--- config.mk ---
export PLATFORM = ihp-sg13g2
export DESIGN_NAME = dmem_arbiter_flat
export DESIGN_NICKNAME = d
export VERILOG_FILES = /design/src/rtl/dmem_arbiter_pkg.sv /design/src/rtl/dmem_arbiter_if.sv /design/src/rtl/dmem_arbiter_rr_arbiter2.sv /design/src/rtl/dmem_arbiter.sv /design/src/flat_wrapper.sv
export SDC_FILE = /design/constraint.sdc
export NUM_CORES = 1
export LEC_CHECK = 0
export BUFFER_PORTS_ARGS = -buffer_cell sg13g2_buf_4
export CORE_MARGIN = 24
export CORE_UTILIZATION = 30
export CTS_CLUSTER_DIAMETER = 100
export DETAILED_ROUTE_END_ITERATION = 7
export SYNTH_ARGS = -nofsm -noshare
export SYNTH_HDL_FRONTEND = slang
export SYNTH_SLANG_ARGS = --single-unit
--- constraint.sdc ---
create_clock -name clk -period 1.2 [get_ports clk]
set_input_delay 0.18 -clock clk [delete_from_list [all_inputs] [get_ports clk]]
set_output_delay 0.18 -clock clk [all_outputs]
set_load 0.005 [all_outputs]
--- src/rtl/dmem_arbiter_pkg.sv ---
// ---------------------------------------------------------------------------
// dmem_arb_pkg
// Shared types and constants for the data-memory arbiter slice.
//   DATA_W       : data/address width, taken from the `DATA_WIDTH macro
//   arb_state_t  : arbiter FSM state encoding
//   PORT_CORE    : port index of the core memory stage (port 0)
//   PORT_DBG     : port index of the debug/DMA master (port 1)
// ---------------------------------------------------------------------------
`ifndef DATA_WIDTH
`define DATA_WIDTH 32
`endif

package dmem_arb_pkg;

   localparam int DATA_W = `DATA_WIDTH;

   typedef enum logic [1:0] {
      ST_IDLE = 2'd0,
      ST_BUSY = 2'd1,
      ST_RESP = 2'd2
   } arb_state_t;

   localparam logic PORT_CORE = 1'b0;
   localparam logic PORT_DBG  = 1'b1;

endpackage

--- src/rtl/dmem_arbiter_if.sv ---
// ---------------------------------------------------------------------------
// dmem_arbiter_if
// Command/response bus between the arbiter and the data memory.
//   mem_req_o    : command valid (arbiter -> memory)
//   mem_we_o     : 1 = store, 0 = load
//   mem_addr_o   : byte address
//   mem_wdata_o  : store data
//   mem_funct3_o : access size/sign code
//   mem_ack_i    : single-cycle completion pulse (memory -> arbiter)
//   mem_rdata_i  : load data, valid with mem_ack_i
// master = arbiter side, slave = memory side.
// ---------------------------------------------------------------------------
interface dmem_arbiter_if;
   import dmem_arb_pkg::*;

   logic              mem_req_o;
   logic              mem_we_o;
   logic [DATA_W-1:0] mem_addr_o;
   logic [DATA_W-1:0] mem_wdata_o;
   logic [2:0]        mem_funct3_o;
   logic              mem_ack_i;
   logic [DATA_W-1:0] mem_rdata_i;

   modport master (
      output mem_req_o, mem_we_o, mem_addr_o, mem_wdata_o, mem_funct3_o,
      input  mem_ack_i, mem_rdata_i
   );

   modport slave (
      input  mem_req_o, mem_we_o, mem_addr_o, mem_wdata_o, mem_funct3_o,
      output mem_ack_i, mem_rdata_i
   );

endinterface

--- src/rtl/dmem_arbiter_rr_arbiter2.sv ---
// ---------------------------------------------------------------------------
// rr_arbiter2
// Two-way round-robin winner selection, purely combinational.
//   req        : request vector, bit N = port N
//   last_owner : port index that received the previous grant
//   gnt        : one-hot winner (or 0 when nobody requests)
// A lone requester always wins; on a tie the port that did not own the
// previous grant wins.
// ---------------------------------------------------------------------------
module rr_arbiter2
   import dmem_arb_pkg::*;
(
   input  logic [1:0] req,
   input  logic       last_owner,
   output logic [1:0] gnt
);

   always_comb begin
      gnt = 2'b00;
      case (req)
         2'b01:   gnt = 2'b01;
         2'b10:   gnt = 2'b10;
         2'b11:   gnt = (last_owner == PORT_DBG) ? 2'b01 : 2'b10;
         default: gnt = 2'b00;
      endcase
   end

endmodule

--- src/rtl/dmem_arbiter.sv ---
// ---------------------------------------------------------------------------
// dmem_arbiter
// Shares one data-memory port between the core memory stage (port 0) and a
// debug/DMA master (port 1). One transaction outstanding at a time; a stuck
// memory is aborted after TIMEOUT_CYCLES busy cycles with an error flag.
//   clk, rst_n          : clock, asynchronous active-low reset
//   pN_req_i/we_i/...   : request and command from port N
//   pN_gnt_o            : request accepted this cycle (combinational pulse)
//   pN_done_o/err_o     : completion pulse and timeout flag for port N
//   rdata_o             : load data, non-zero only during a done pulse
//   core_stall_o        : port 0 has a request that has not completed yet
//   mem                 : command/response bus to the data memory
// ---------------------------------------------------------------------------
module dmem_arbiter
   import dmem_arb_pkg::*;
#(
   parameter int TIMEOUT_CYCLES = 256
)(
   input  logic              clk,
   input  logic              rst_n,
   input  logic              p0_req_i,
   input  logic              p0_we_i,
   input  logic [DATA_W-1:0] p0_addr_i,
   input  logic [DATA_W-1:0] p0_wdata_i,
   input  logic [2:0]        p0_funct3_i,
   output logic              p0_gnt_o,
   output logic              p0_done_o,
   output logic              p0_err_o,
   input  logic              p1_req_i,
   input  logic              p1_we_i,
   input  logic [DATA_W-1:0] p1_addr_i,
   input  logic [DATA_W-1:0] p1_wdata_i,
   input  logic [2:0]        p1_funct3_i,
   output logic              p1_gnt_o,
   output logic              p1_done_o,
   output logic              p1_err_o,
   output logic [DATA_W-1:0] rdata_o,
   output logic              core_stall_o,
   dmem_arbiter_if.master    mem
);

   localparam int               CNT_W    = $clog2(TIMEOUT_CYCLES) + 1;
   localparam logic [CNT_W-1:0] CNT_LAST = CNT_W'(TIMEOUT_CYCLES - 1);

   arb_state_t        state, state_nxt;
   logic [1:0]        arb_gnt;
   logic              grant_any;
   logic              last_owner;
   logic              owner;
   logic [CNT_W-1:0]  cnt;
   logic              cmd_we;
   logic [DATA_W-1:0] cmd_addr;
   logic [DATA_W-1:0] cmd_wdata;
   logic [2:0]        cmd_funct3;
   logic [DATA_W-1:0] rdata_q;
   logic              err_q;

   rr_arbiter2 u_rr_arbiter2 (
      .req        ({p1_req_i, p0_req_i}),
      .last_owner (last_owner),
      .gnt        (arb_gnt)
   );

   assign grant_any = (state == ST_IDLE) && (arb_gnt != 2'b00);

   // State register
   always_ff @(posedge clk or negedge rst_n) begin
      if (!rst_n) state <= ST_IDLE;
      else        state <= state_nxt;
   end

   // Next-state logic; an ack in the last timeout cycle still exits normally
   always_comb begin
      state_nxt = state;
      case (state)
         ST_IDLE: if (grant_any) state_nxt = ST_BUSY;
         ST_BUSY: if (mem.mem_ack_i || (cnt == CNT_LAST)) state_nxt = ST_RESP;
         ST_RESP: state_nxt = ST_IDLE;
         default: state_nxt = ST_IDLE;
      endcase
   end

   // Command latch, ownership, timeout counter and response capture.
   // last_owner resets to port 1 so port 0 wins the first tie.
   always_ff @(posedge clk or negedge rst_n) begin
      if (!rst_n) begin
         last_owner <= PORT_DBG;
         owner      <= PORT_CORE;
         cnt        <= '0;
         cmd_we     <= 1'b0;
         cmd_addr   <= '0;
         cmd_wdata  <= '0;
         cmd_funct3 <= '0;
         rdata_q    <= '0;
         err_q      <= 1'b0;
      end else begin
         case (state)
            ST_IDLE: begin
               if (grant_any) begin
                  owner      <= arb_gnt[1];
                  last_owner <= arb_gnt[1];
                  cnt        <= '0;
                  cmd_we     <= arb_gnt[1] ? p1_we_i     : p0_we_i;
                  cmd_addr   <= arb_gnt[1] ? p1_addr_i   : p0_addr_i;
                  cmd_wdata  <= arb_gnt[1] ? p1_wdata_i  : p0_wdata_i;
                  cmd_funct3 <= arb_gnt[1] ? p1_funct3_i : p0_funct3_i;
               end
            end
            ST_BUSY: begin
               if (cnt != '1) cnt <= cnt + 1'b1;
               if (mem.mem_ack_i) begin
                  rdata_q <= cmd_we ? '0 : mem.mem_rdata_i;
                  err_q   <= 1'b0;
               end else if (cnt == CNT_LAST) begin
                  rdata_q <= '0;
                  err_q   <= 1'b1;
               end
            end
            ST_RESP: cnt <= '0;
            default: cnt <= '0;
         endcase
      end
   end

   assign mem.mem_we_o     = cmd_we;
   assign mem.mem_addr_o   = cmd_addr;
   assign mem.mem_wdata_o  = cmd_wdata;
   assign mem.mem_funct3_o = cmd_funct3;

   // Output logic; grants and stall are gated by rst_n so every output is
   // quiet while reset is asserted, even with requests pending.
   always_comb begin
      p0_gnt_o      = 1'b0;
      p1_gnt_o      = 1'b0;
      p0_done_o     = 1'b0;
      p1_done_o     = 1'b0;
      p0_err_o      = 1'b0;
      p1_err_o      = 1'b0;
      rdata_o       = '0;
      mem.mem_req_o = 1'b0;
      case (state)
         ST_IDLE: begin
            p0_gnt_o = rst_n & arb_gnt[0];
            p1_gnt_o = rst_n & arb_gnt[1];
         end
         ST_BUSY: mem.mem_req_o = 1'b1;
         ST_RESP: begin
            p0_done_o = (owner == PORT_CORE);
            p1_done_o = (owner == PORT_DBG);
            p0_err_o  = (owner == PORT_CORE) & err_q;
            p1_err_o  = (owner == PORT_DBG)  & err_q;
            rdata_o   = rdata_q;
         end
         default: ;
      endcase
      core_stall_o = rst_n & p0_req_i & ~p0_done_o;
   end

endmodule
--- src/flat_wrapper.sv ---
// flat-port wrapper written by rule: the top's interface ports become plain ports
module dmem_arbiter_flat import dmem_arb_pkg::*;
#(
   parameter int TIMEOUT_CYCLES = 256
)
  (clk, rst_n, p0_req_i, p0_we_i, p0_addr_i, p0_wdata_i, p0_funct3_i, p0_gnt_o, p0_done_o, p0_err_o, p1_req_i, p1_we_i, p1_addr_i, p1_wdata_i, p1_funct3_i, p1_gnt_o, p1_done_o, p1_err_o, rdata_o, core_stall_o, mem_mem_req_o, mem_mem_we_o, mem_mem_addr_o, mem_mem_wdata_o, mem_mem_funct3_o, mem_mem_ack_i, mem_mem_rdata_i);
  dmem_arbiter_if mem_i ();
  input  logic clk;
  input  logic rst_n;
  input  logic p0_req_i;
  input  logic p0_we_i;
  input  logic [DATA_W-1:0] p0_addr_i;
  input  logic [DATA_W-1:0] p0_wdata_i;
  input  logic [2:0] p0_funct3_i;
  output logic p0_gnt_o;
  output logic p0_done_o;
  output logic p0_err_o;
  input  logic p1_req_i;
  input  logic p1_we_i;
  input  logic [DATA_W-1:0] p1_addr_i;
  input  logic [DATA_W-1:0] p1_wdata_i;
  input  logic [2:0] p1_funct3_i;
  output logic p1_gnt_o;
  output logic p1_done_o;
  output logic p1_err_o;
  output logic [DATA_W-1:0] rdata_o;
  output logic core_stall_o;
  output wire logic [$bits(mem_i.mem_req_o)-1:0] mem_mem_req_o;
  output wire logic [$bits(mem_i.mem_we_o)-1:0] mem_mem_we_o;
  output wire logic [$bits(mem_i.mem_addr_o)-1:0] mem_mem_addr_o;
  output wire logic [$bits(mem_i.mem_wdata_o)-1:0] mem_mem_wdata_o;
  output wire logic [$bits(mem_i.mem_funct3_o)-1:0] mem_mem_funct3_o;
  input wire logic [$bits(mem_i.mem_ack_i)-1:0] mem_mem_ack_i;
  input wire logic [$bits(mem_i.mem_rdata_i)-1:0] mem_mem_rdata_i;
  assign mem_mem_req_o = mem_i.mem_req_o;
  assign mem_mem_we_o = mem_i.mem_we_o;
  assign mem_mem_addr_o = mem_i.mem_addr_o;
  assign mem_mem_wdata_o = mem_i.mem_wdata_o;
  assign mem_mem_funct3_o = mem_i.mem_funct3_o;
  assign mem_i.mem_ack_i = mem_mem_ack_i;
  assign mem_i.mem_rdata_i = mem_mem_rdata_i;
  dmem_arbiter #(.TIMEOUT_CYCLES(TIMEOUT_CYCLES)) u_core (.clk(clk), .rst_n(rst_n), .p0_req_i(p0_req_i), .p0_we_i(p0_we_i), .p0_addr_i(p0_addr_i), .p0_wdata_i(p0_wdata_i), .p0_funct3_i(p0_funct3_i), .p0_gnt_o(p0_gnt_o), .p0_done_o(p0_done_o), .p0_err_o(p0_err_o), .p1_req_i(p1_req_i), .p1_we_i(p1_we_i), .p1_addr_i(p1_addr_i), .p1_wdata_i(p1_wdata_i), .p1_funct3_i(p1_funct3_i), .p1_gnt_o(p1_gnt_o), .p1_done_o(p1_done_o), .p1_err_o(p1_err_o), .rdata_o(rdata_o), .core_stall_o(core_stall_o), .mem(mem_i));
endmodule
; Word-level counts from Yosys, hierarchy flattened
; Index checks and enable logic that the tools add are counted.
[op_classes]
n_addsub = 1
n_eq_ne = 10
n_mux = 25
bitwise_logic = 8
n_reduce_logical = 9
[op_table]
columns = cell, count
row1 = 32-bit 2-to-1 mux, 6
row2 = 9-bit 2-to-1 mux, 2
row3 = 9-bit case mux with 2 select lines, 1
row4 = 1-bit 2-to-1 mux, 10
row5 = "9-bit by 1-bit adder with 9-bit output, second input constant", 1
row6 = "9-bit by 8-bit equality test with 1-bit output, second input constant", 1
row7 = "9-bit != test, second input constant", 1
row8 = 2-bit AND reduction, 4
row9 = 1-bit bitwise AND, 6
row10 = "2-bit equality test, second input constant", 3
row11 = 2-bit 2-to-1 mux, 3
row12 = "2-bit by 1-bit != test with 1-bit output, second input constant", 3
row13 = 2-bit case mux with 3 select lines, 1
row14 = "2-bit by 1-bit equality test with 1-bit output, second input constant", 2
row15 = 2-bit case mux with 2 select lines, 1
row16 = 2-bit nonzero test, 2
row17 = 3-bit 2-to-1 mux, 1
row18 = 2-bit zero test, 1
row19 = 1-bit inverter, 2
row20 = 1-bit logical AND, 1
row21 = 1-bit logical OR, 1
[totals]
regBits = 114
inputBits = 173
output_inout_bits = 108
wordCells = 63

; Longest topological paths before layout
; Gate-level depths: netlist of run 1.
[depth]
word_depth = 6
mapped_depth = 8
depth_no_buf = 5

; Hierarchy
; Synthesis of run 1 repeated with hierarchy kept, for this count alone.
[hier_totals]
hier_cells = 743
hier_area_um2 = 11846.1
[by_module_without_submodules]
columns = module, n_inst, cells_each, area_each_um2, seq_area_each_um2
row1 = dmem_arbiter, 1, 739, 11813.4, 5584.7
row2 = rr_arbiter2, 1, 4, 32.7, 0.0

; Worst setup path before layout of run 1
; OpenSTA, ideal clock, no wires.
[synth_timing]
path_kind = reg2reg
start = register u_core.cnt[0]
end = register u_core.rdata_q[22]
setup_time_ns = 0.119
arrival_ns = 1.002
t_required_ns = 1.081
path_slack_ns = 0.080
stages_incl_launch_ff = 9
path_buffers = 4
period_less_slack_ns = 1.120
path_cell_list = dfrbpq_1 buf_8 and3_1 buf_8 and4_2 o21ai_1 buf_8 buf_16 a21o_1
[synth_between]
elab_chain_cells = 3
[synth_lines]
columns = element, line
row1 = "start, declared", dmem_arbiter.sv:50  ; logic [CNT_W-1:0] cnt;
row2 = "start signal, assigned", dmem_arbiter.sv:110  ; if (cnt != '1) cnt <= cnt + 1'b1;
row3 = 9-bit by 8-bit equality test with 1-bit output, dmem_arbiter.sv:114  ; end else if (cnt == CNT_LAST) begin
row4 = 2-bit nonzero test (no source line), -
row5 = 2-bit AND reduction (no source line), -
row6 = "end signal, assigned", dmem_arbiter.sv:112  ; rdata_q <= cmd_we ? '0 : mem.mem_rdata_i;
row7 = "end, declared", dmem_arbiter.sv:55  ; logic [DATA_W-1:0] rdata_q;
; No other way between the ends.
; A chain may end at the register's enable or synchronous reset.

; Worst setup path after layout of run 1
[layout_timing]
start = register u_core.state[1]
end = output p1_gnt_o
[layout_between]
elab_chain_cells = 2
[layout_lines]
columns = element, line
row1 = "start, declared", dmem_arbiter.sv:45  ; arb_state_t state, state_nxt;
row2 = "start signal, assigned", dmem_arbiter.sv:69  ; else state <= state_nxt;
row3 = 2-bit zero test, dmem_arbiter.sv:141  ; case (state)
row4 = 1-bit 2-to-1 mux, dmem_arbiter.sv:141
row5 = "end, declared", flat_wrapper.sv:23  ; output logic p1_gnt_o;
; No other way between the ends.

==> reports/qor.log, run 1 <==
INFO  pwr            pwr-share-seq=43.6%
INFO  layout         finalNonFillerCells=935
INFO  place          port_bufs=280
INFO  detailed_routing wl_metal2=16.20mm
INFO  pwr            internal_power=14.08mW
INFO  logic_synthesis synth.yosys.warnings=1
INFO  place          dp.cells=854
INFO  pwr            power_frac_clock=30.3%
INFO  clock_tree     root_driver=buf_8
INFO  grt            grtUsageTotal=7.445%
INFO  detailed_routing dr_wl_metal4=202um
INFO  detailed_routing wl=28.70mm
INFO  grt            antenna_found_initial=0
INFO  sta            final_period_minus_worst_setup_slack=1283ps
INFO  logic_synthesis post_synth_most_frequent_cells=nand2_1 (142), dfrbpq_1 (114), a22oi_1 (71), and2_1 (71), a21o_1 (39)
INFO  sta            worstMarginPinSlew=270.1ps
INFO  pwr            combinationalPowerShare=26.1%
INFO  pwr            power.switching=4.119mW
INFO  floorplan      boundaryPins=281
INFO  layout         areaGrowthSynthToFinish=67.65%
INFO  setup_path     startpoint_class_of_the_critical_path=flop
INFO  detailed_routing viasPerCell=5.389
INFO  setup_path     r2r_end=u_core.mem.mem_wdata_o[22]$_DFFE_PN0P_
INFO  setup_path     endpoint_kind=output port
INFO  clock_tree     htree_num_levels=5
INFO  run_status     status=finished with violations
INFO  logic_synthesis synth.largest_area_cell=dfrbpq_1
INFO  floorplan      design.core.area=0.03080sqmm
INFO  clock_tree     clk_transition_reported_paths=30ps
INFO  layout         n_antenna_cell=0
INFO  logic_synthesis syn-cell-area=0.009460sqmm
INFO  grt            wire_length_of_the_first_global_routing_pass=42.08mm
INFO  logic_synthesis syn-instance-count=523
INFO  setup_path     critical_path_peak_fanout=3
INFO  sta            final-hold-violation-count=0
INFO  worst_hold_path whs_endpoint=u_core.mem.mem_wdata_o[2]$_DFFE_PN0P_
INFO  worst_hold_path min_path_cells=3
INFO  pwr            cellLeakagePower=1097nW
INFO  clock_tree     cts_made_buffers=49
INFO  pwr            power_density=1147mW/mm^2
INFO  logic_synthesis post_synth_main_area_contributors=dfrbpq_1 (59%), nand2_1 (11%), a22oi_1 (8.1%)
INFO  logic_synthesis seq_area_frac_synth=59.05%
INFO  clock_tree     number_of_buffers_on_the_longest_clock_path=3
INFO  detailed_routing wirelength_per_cell=30.69um
INFO  worst_hold_path worst_hold_startpoint=p0_wdata_i[2]
INFO  layout         seq_area=0.005588sqmm
INFO  sta            achievable-frequency=779.4MHz
INFO  clock_tree     clk-insertion-delay-late=360ps
INFO  setup_path     worstPathRequired=1020ps
INFO  setup_path     r2r_slack=50ps
INFO  detailed_routing drc=0
INFO  grt            globalRoute.totalOverflow=0
INFO  sta            fin_worst_skew=4.854ps
INFO  pwr            worst_ir_drop_vdd=13.69mV
INFO  detailed_routing routed-wl-metal3=12.30mm
INFO  run_status     violations=fanout limit, setup timing
INFO  setup_path     worst_path_most_repeated_cell=buf_8
INFO  job            max_cap_violations=0
INFO  logic_synthesis synth_nets=696
INFO  detailed_routing detail_route.iter0.violations=166
INFO  setup_path     cpPeakStageDelay=180ps
INFO  floorplan      core.rowCount=46
INFO  floorplan      dieHeight=225.6um
INFO  grt            grt_pass1_vias=5510
INFO  clock_tree     cts_sinks=114
INFO  detailed_routing drt_first_pass_iters=4
INFO  sta            setup-tns-final=-599.4ps
INFO  logic_synthesis yosysMostFrequentCell=nand2_1
INFO  detailed_routing route.vias.total=5039
INFO  grt            grt_start_max_net_pins=17
INFO  sta            fanout_violations=1
INFO  place          hpwl=23.91mm
INFO  logic_synthesis synth.lib_cells_used.distinct=25
INFO  floorplan      num_tapcells=0
INFO  logic_synthesis synth_area_per_cell=18.09squm
INFO  layout         multi_input_area=0.003387sqmm
INFO  layout         layout.filler_cells=1704
INFO  sta            finalSetupViolations=21
INFO  logic_synthesis ys_dominant_reg_cell=dfrbpq_1
INFO  layout         drive_above_1_share=41.60%
INFO  setup_path     timing.critical_path.arrival=1100ps
INFO  pwr            switching_share=22.64%
INFO  sta            worst_slack=-83.06ps
INFO  floorplan      start_util=30.72%
INFO  logic_synthesis post-synth-top-area-fraction=59.05%
INFO  clock_tree     tritoncts_clock_tree=built
INFO  setup_path     crit_start=u_core.state[1]$_DFFE_PN0P_
INFO  setup_path     timing_worst_setup_path_type=flop to output port
INFO  sta            maxSlewHeadroom=89.23%
INFO  setup_path     worstPathCellList=buf_4 > nor2_2 > and3_2 > buf_8 > and2_1 > buf_8
INFO  sta            rsz0062_at_grt=yes
INFO  setup_path     critical-path-slowest-cell=dfrbpq_2
INFO  detailed_routing ant_nets=0
INFO  sta            final_clock_period_utilization_by_the_worst_path=106.9%
INFO  floorplan      floorplan.die.width=225.6um
INFO  layout         nets=1096
INFO  floorplan      die-area=0.05089sqmm
INFO  worst_hold_path hold_crit_path_type=input port to flop
INFO  place          gp_weighted_congestion=0.6131
INFO  setup_path     critical_path.reg2reg.startpoint=u_core.state[1]$_DFFE_PN0P_
INFO  place          placed_area=0.01385sqmm
INFO  logic_synthesis total_of_flip_flops_plus_latches_after_synthesis=114
INFO  setup_path     worst_r2r_path_depth=9
INFO  layout         finish.instance_area=0.01586sqmm
INFO  sta            maxSlewViolCount=0
area by class of cell:
class | count | area share (%)
clock buffer | 49 | 9.484
clock inverter | 14 | 0.4805
inverter | 6 | 0.2174
multi-input combinational | 363 | 21.36
sequential | 114 | 35.24
timing repair buffer | 389 | 33.22
timing repair:
action | 4_1_cts | 5_1_grt
setup buffers | 12 | 3
hold buffers | 2 | 1
gates resized for setup | 22 | 28
endpoints found under the setup margin | 52 | 64
pin swaps | 6 | 2
hold endpoints to repair | 2 | 1
cloned | 0 | 0
power by group through the flow:
stage	combinational (mW)	clock (mW)	sequential, mW
3_5_place_dp	4.51	0	7.97
6_report	4.75	5.52	7.93
3_3_place_gp	4.46	0	7.93
4_1_cts	4.65	5.59	7.95
2_1_floorplan	1.86	0	7.84
5_1_grt	5.22	5.79	8.06
placed cells by master, fill, tap and decap left out, types with 2 or more instances in the layout:
master         count
a21o_1            39
a21oi_1            9
a221oi_1           3
a22oi_1           71
and2_1            70
and3_1             4
and3_2             2
buf_1             58
buf_16            18
buf_2             31
buf_4            279
buf_8             49
dfrbpq_1         112
dfrbpq_2           2
dlygate4sd3_1      3
inv_1             19
nand2_1          142
nand2b_1           2
nand3_1            4
nor2_2             2
nor2b_2            2
o21ai_1            4
critical path, delay by kind of cell (launching register included):
| kind | cells | cell delay [ps] |
|---|---|---|
| buf+inv | 3 | 240 |
| flops | 1 | 180 |
| simple gates | 3 | 330 |
state kept, by name, indices dropped and copies added (netlist names):
| name | count |
|---|---|
| u_core.state | 2 |
| u_core.mem.mem_we_o | 1 |
| u_core.owner | 1 |
| u_core.mem.mem_wdata_o | 32 |
| u_core.err_q | 1 |
| u_core.mem.mem_funct3_o | 3 |
| u_core.cnt | 9 |
| u_core.rdata_q | 32 |
| u_core.mem.mem_addr_o | 32 |
| u_core.last_owner | 1 |
through the flow:
step / hold slack (ps) / utilization, % / setup slack (ps) / power, mW
floorplan: 251.6 / - / 79.61 / 9.698
global placement: 272.1 / 44.93 / 12.08 / 12.40
detailed placement: 275.2 / 44.97 / -14.83 / 12.47
CTS: 1.497 / 50.77 / -89.07 / 18.19
global route: 1.322 / 51.50 / -147.2 / 19.07
finish: 23.45 / 51.50 / -83.06 / 18.20
worst max path at each step:
stage | end | slack, ps | cells past startpoint
after CTS | p0_err_o | -90 | 5
after detailed placement | u_core.rdata_q[4]$_DFFE_PN0P_ | -10 | 5
after global routing | p0_err_o | -150 | 5
after floorplan | u_core.rdata_q[22]$_DFFE_PN0P_ | 80 | 8
after global placement | u_core.rdata_q[16]$_DFFE_PN0P_ | 10 | 5
final | p1_gnt_o | -80 | 6
per-layer routing:
metal	global-route usage (%)	share of wire (%)
Metal2	19.15	56
Metal3	11.45	43
Metal4	0	0.70
Metal5	0	0
logic make-up (layout without fill, tap and decap cells):
group / Yosys count / in the layout / share of synthesized area [%]
simple gates: 237 / 237 / 20.53
compound gates: 126 / 126 / 15.09
flops: 114 / 114 / 59.05
buf+inv: 46 / 458 / 5.333
No activity file was read; power rests on OpenSTA's default activity.
==> inputs of run 2 (changes only) <==
--- a/config.mk
+++ b/config.mk
@@ -5,6 +5,7 @@
 export SDC_FILE = /design/constraint.sdc
 export NUM_CORES = 1
 export LEC_CHECK = 0
+export ABC_CLOCK_PERIOD_IN_PS = 1200
 export BUFFER_PORTS_ARGS = -buffer_cell sg13g2_buf_4
 export CORE_MARGIN = 24
 export CORE_UTILIZATION = 30
==> constraint.sdc (replaced) <==
create_clock -name clk -period 1.2 [get_ports clk]
set_input_delay 0.12 -clock clk [delete_from_list [all_inputs] [get_ports clk]]
set_output_delay 0.12 -clock clk [all_outputs]
set_load 0.005 [all_outputs]
==> reports/qor.log, run 2 (synthesis results as in run 1) <==
INFO  layout         mostFrequentLayoutCells=buf_4 (289), dlygate4sd3_1 (169), nand2_1 (142)
INFO  detailed_routing drt_first_pass_iters=4 [unchanged]
INFO  detailed_routing wirelength_per_cell=32.45um [+5.7%]
INFO  pwr            internal_power=14.36mW [+2.0%]
INFO  detailed_routing detail_route.iter0.violations=449 [+170%]
INFO  clock_tree     clk_transition_reported_paths=20ps [about the same]
INFO  sta            rsz0062_at_grt=yes
INFO  grt            grt_start_max_net_pins=17 [unchanged]
INFO  job            max_cap_violations=0 [unchanged]
INFO  sta            worst_slack=-29.40ps [+53.66 ps]
INFO  clock_tree     htree_num_levels=5 [unchanged]
INFO  detailed_routing drc=0 [unchanged]
INFO  pwr            pwr-share-seq=42.6% [-1.0 points]
INFO  place          hpwl=24.06mm [+0.61%]
INFO  setup_path     endpoint_kind=output port
INFO  clock_tree     number_of_buffers_on_the_longest_clock_path=3 [unchanged]
INFO  sta            fin_worst_skew=6.728ps [+1.873 ps]
INFO  setup_path     cp_top_family=simple AND/OR/NAND/NOR gates
INFO  setup_path     timing.critical_path.arrival=1110ps [about the same]
INFO  sta            worstMarginPinSlew=232.8ps [-37.35 ps]
INFO  floorplan      design.core.area=0.03080sqmm [unchanged]
INFO  floorplan      start_util=30.72% [unchanged]
INFO  sta            final-hold-violation-count=0 [unchanged]
INFO  place          port_bufs=280 [unchanged]
INFO  place          gp_weighted_congestion=0.6220 [+1.5%]
INFO  setup_path     worstPathRequired=1080ps [+60 ps]
INFO  setup_path     worstPathCellList=nor2b_2 > buf_8 > nor2b_2 > and2_1 > buf_4
INFO  layout         layout.filler_cells=1491 [-13%]
INFO  sta            finalSetupViolations=21 [unchanged]
INFO  pwr            cellLeakagePower=998.9nW [-9.0%]
INFO  sta            maxSlewViolCount=0 [unchanged]
INFO  pwr            power_frac_clock=29.7% [-0.6 points]
INFO  layout         drive_above_1_share=35.16% [-6.4 points]
INFO  layout         finish.instance_area=0.01850sqmm [+17%]
INFO  pwr            worst_ir_drop_vdd=22.62mV [+65%]
INFO  sta            achievable-frequency=813.4MHz [+4.4%]
INFO  pwr            power_density=1008mW/mm^2 [-12%]
INFO  setup_path     cpPeakStageDelay=190ps [about the same]
INFO  layout         nets=1256 [+15%]
INFO  place          placed_area=0.01392sqmm [+0.47%]
INFO  grt            antenna_found_initial=0 [unchanged]
INFO  grt            grtUsageTotal=9.282% [+1.8 points]
INFO  grt            globalRoute.totalOverflow=0 [unchanged]
INFO  run_status     status=finished with violations
INFO  detailed_routing viasPerCell=5.595 [+3.8%]
INFO  pwr            switching_share=23.00% [+0.36 points]
INFO  clock_tree     tritoncts_clock_tree=built
INFO  detailed_routing ant_nets=0 [unchanged]
INFO  setup_path     timing_worst_setup_path_type=flop to output port
INFO  worst_hold_path hold_crit_path_type=input port to flop
INFO  pwr            combinationalPowerShare=27.7% [+1.6 points]
INFO  setup_path     worst-path-buf-inv=2 [-1]
INFO  sta            setup-tns-final=-189.8ps [+409.6 ps]
INFO  pwr            power.switching=4.289mW [+4.1%]
INFO  run_status     violations=fanout limit, setup timing
INFO  floorplan      die-area=0.05089sqmm [unchanged]
INFO  sta            final_period_minus_worst_setup_slack=1229ps [-53.66 ps]
INFO  floorplan      core.rowCount=46 [unchanged]
INFO  setup_path     critical_path_peak_fanout=8 [+5]
INFO  floorplan      floorplan.die.width=225.6um [unchanged]
INFO  layout         areaGrowthSynthToFinish=95.59%
INFO  sta            maxSlewHeadroom=90.72% [+1.5 points]
INFO  layout         n_antenna_cell=0 [unchanged]
INFO  setup_path     worst_path_most_repeated_cell=nor2b_2
INFO  setup_path     critical-path-slowest-cell=dfrbpq_2
INFO  grt            wire_length_of_the_first_global_routing_pass=52.04mm [+24%]
INFO  layout         most_common_cell_after_layout_fill_and_taps_aside=buf_4
INFO  floorplan      boundaryPins=281 [unchanged]
INFO  place          dp.cells=848 [-0.70%]
INFO  detailed_routing wl=35.53mm [+24%]
INFO  clock_tree     cts_sinks=114 [unchanged]
INFO  floorplan      num_tapcells=0 [unchanged]
INFO  clock_tree     root_driver=buf_8
INFO  clock_tree     cts_made_buffers=49 [unchanged]
INFO  detailed_routing route.vias.total=6126 [+22%]
INFO  layout         finalNonFillerCells=1095 [+17%]
INFO  sta            final_clock_period_utilization_by_the_worst_path=102.4% [-4.5 points]
INFO  sta            fanout_violations=1 [unchanged]
INFO  clock_tree     clk-insertion-delay-late=370ps [about the same]
INFO  grt            grt_pass1_vias=6484 [+18%]
INFO  floorplan      dieHeight=225.6um [unchanged]
INFO  setup_path     startpoint_class_of_the_critical_path=flop
==> run 2: cell types whose count changed in the layout (fill, tap and decap cells not counted), moves of 2 or more <==
cell           previous run  this run
dlygate4sd3_1             3       169
buf_2                    31        19
buf_4                   279       289
buf_1                    58        56
buf_16                   18        16
==> run 2: power by group through the flow <==
stage / registers, mW / clock network (mW) / logic, mW
after global placement: 7.95 / 0 / 4.54
final: 7.95 / 5.53 / 5.17
after global routing: 8.06 / 5.79 / 5.65
after detailed placement: 7.97 / 0 / 4.57
after floorplan: 7.84 / 0 / 1.86
after CTS: 7.95 / 5.56 / 5.09
==> run 2: layout make-up <==
class	instances	area [sq um]	area share (%)
clock buffers	49	1504	8.129
flip-flops and latches	114	5588	30.20
multi-input cells	363	3389	18.32
inverters	6	34.47	0.1863
repair buffers	549	7911	42.75
clock inverters	14	76.20	0.4118
==> run 2: path summary, 6_finish.rpt <==
path / slack [ps] / startpoint / endpoint / cells past startpoint
setup / recovery: -30 / u_core.state[1]$_DFFE_PN0P_ / p0_err_o / 5
hold / removal: 20 / p1_wdata_i[11] / u_core.mem.mem_wdata_o[11]$_DFFE_PN0P_ / 3
hold reg to reg: 280 / u_core.mem.mem_addr_o[18]$_DFFE_PN0P_ / u_core.mem.mem_addr_o[18]$_DFFE_PN0P_ / 2
max in group asynchronous: 300 / rst_n / u_core.cnt[0]$_DFFE_PN0P_ / 5
min in group asynchronous: 340 / rst_n / u_core.rdata_q[10]$_DFFE_PN0P_ / 2
setup reg to reg: 80 / u_core.cnt[4]$_DFFE_PN0P_ / u_core.rdata_q[12]$_DFFE_PN0P_ / 6
==> run 2: what timing repair did <==
action,4_1_cts,5_1_grt
pin swaps,3,3
gates resized for setup,20,15
hold buffers,169,0
setup buffers,12,3
endpoints found under the hold margin,102,0
setup endpoints to repair,36,105
==> run 2: worst register-to-register path, stage delays in order, from the launching register on <==
cell,delay [ps]
dfrbpq_1,200
and3_1,160
and4_2,220
o21ai_1,70
buf_4,100
buf_1,120
a21o_1,130
==> run 2: through the flow <==
stage          utilization, %  setup WS (ps)  hold slack, ps  power (mW)
6_report                60.08         -29.40           15.53       18.65
4_1_cts                 59.82         -30.79         0.01107       18.60
5_1_grt                 60.08         -91.42           20.17       19.50
2_1_floorplan               -          79.61           191.6       9.698
3_5_place_dp            45.19          49.32           275.5       12.54
3_3_place_gp            45.16          83.75           272.5       12.49
==> run 2: layer usage <==
layer	vias up	GRT usage [%]	part of all wire [%]	routed length [um]
Metal2	2931	25.61	57	20370
Metal3	179	12.71	38	13540
Metal4	0	0.2573	4.6	1619
Metal5	-	0	0	0
Metal1	3016	-	-	-
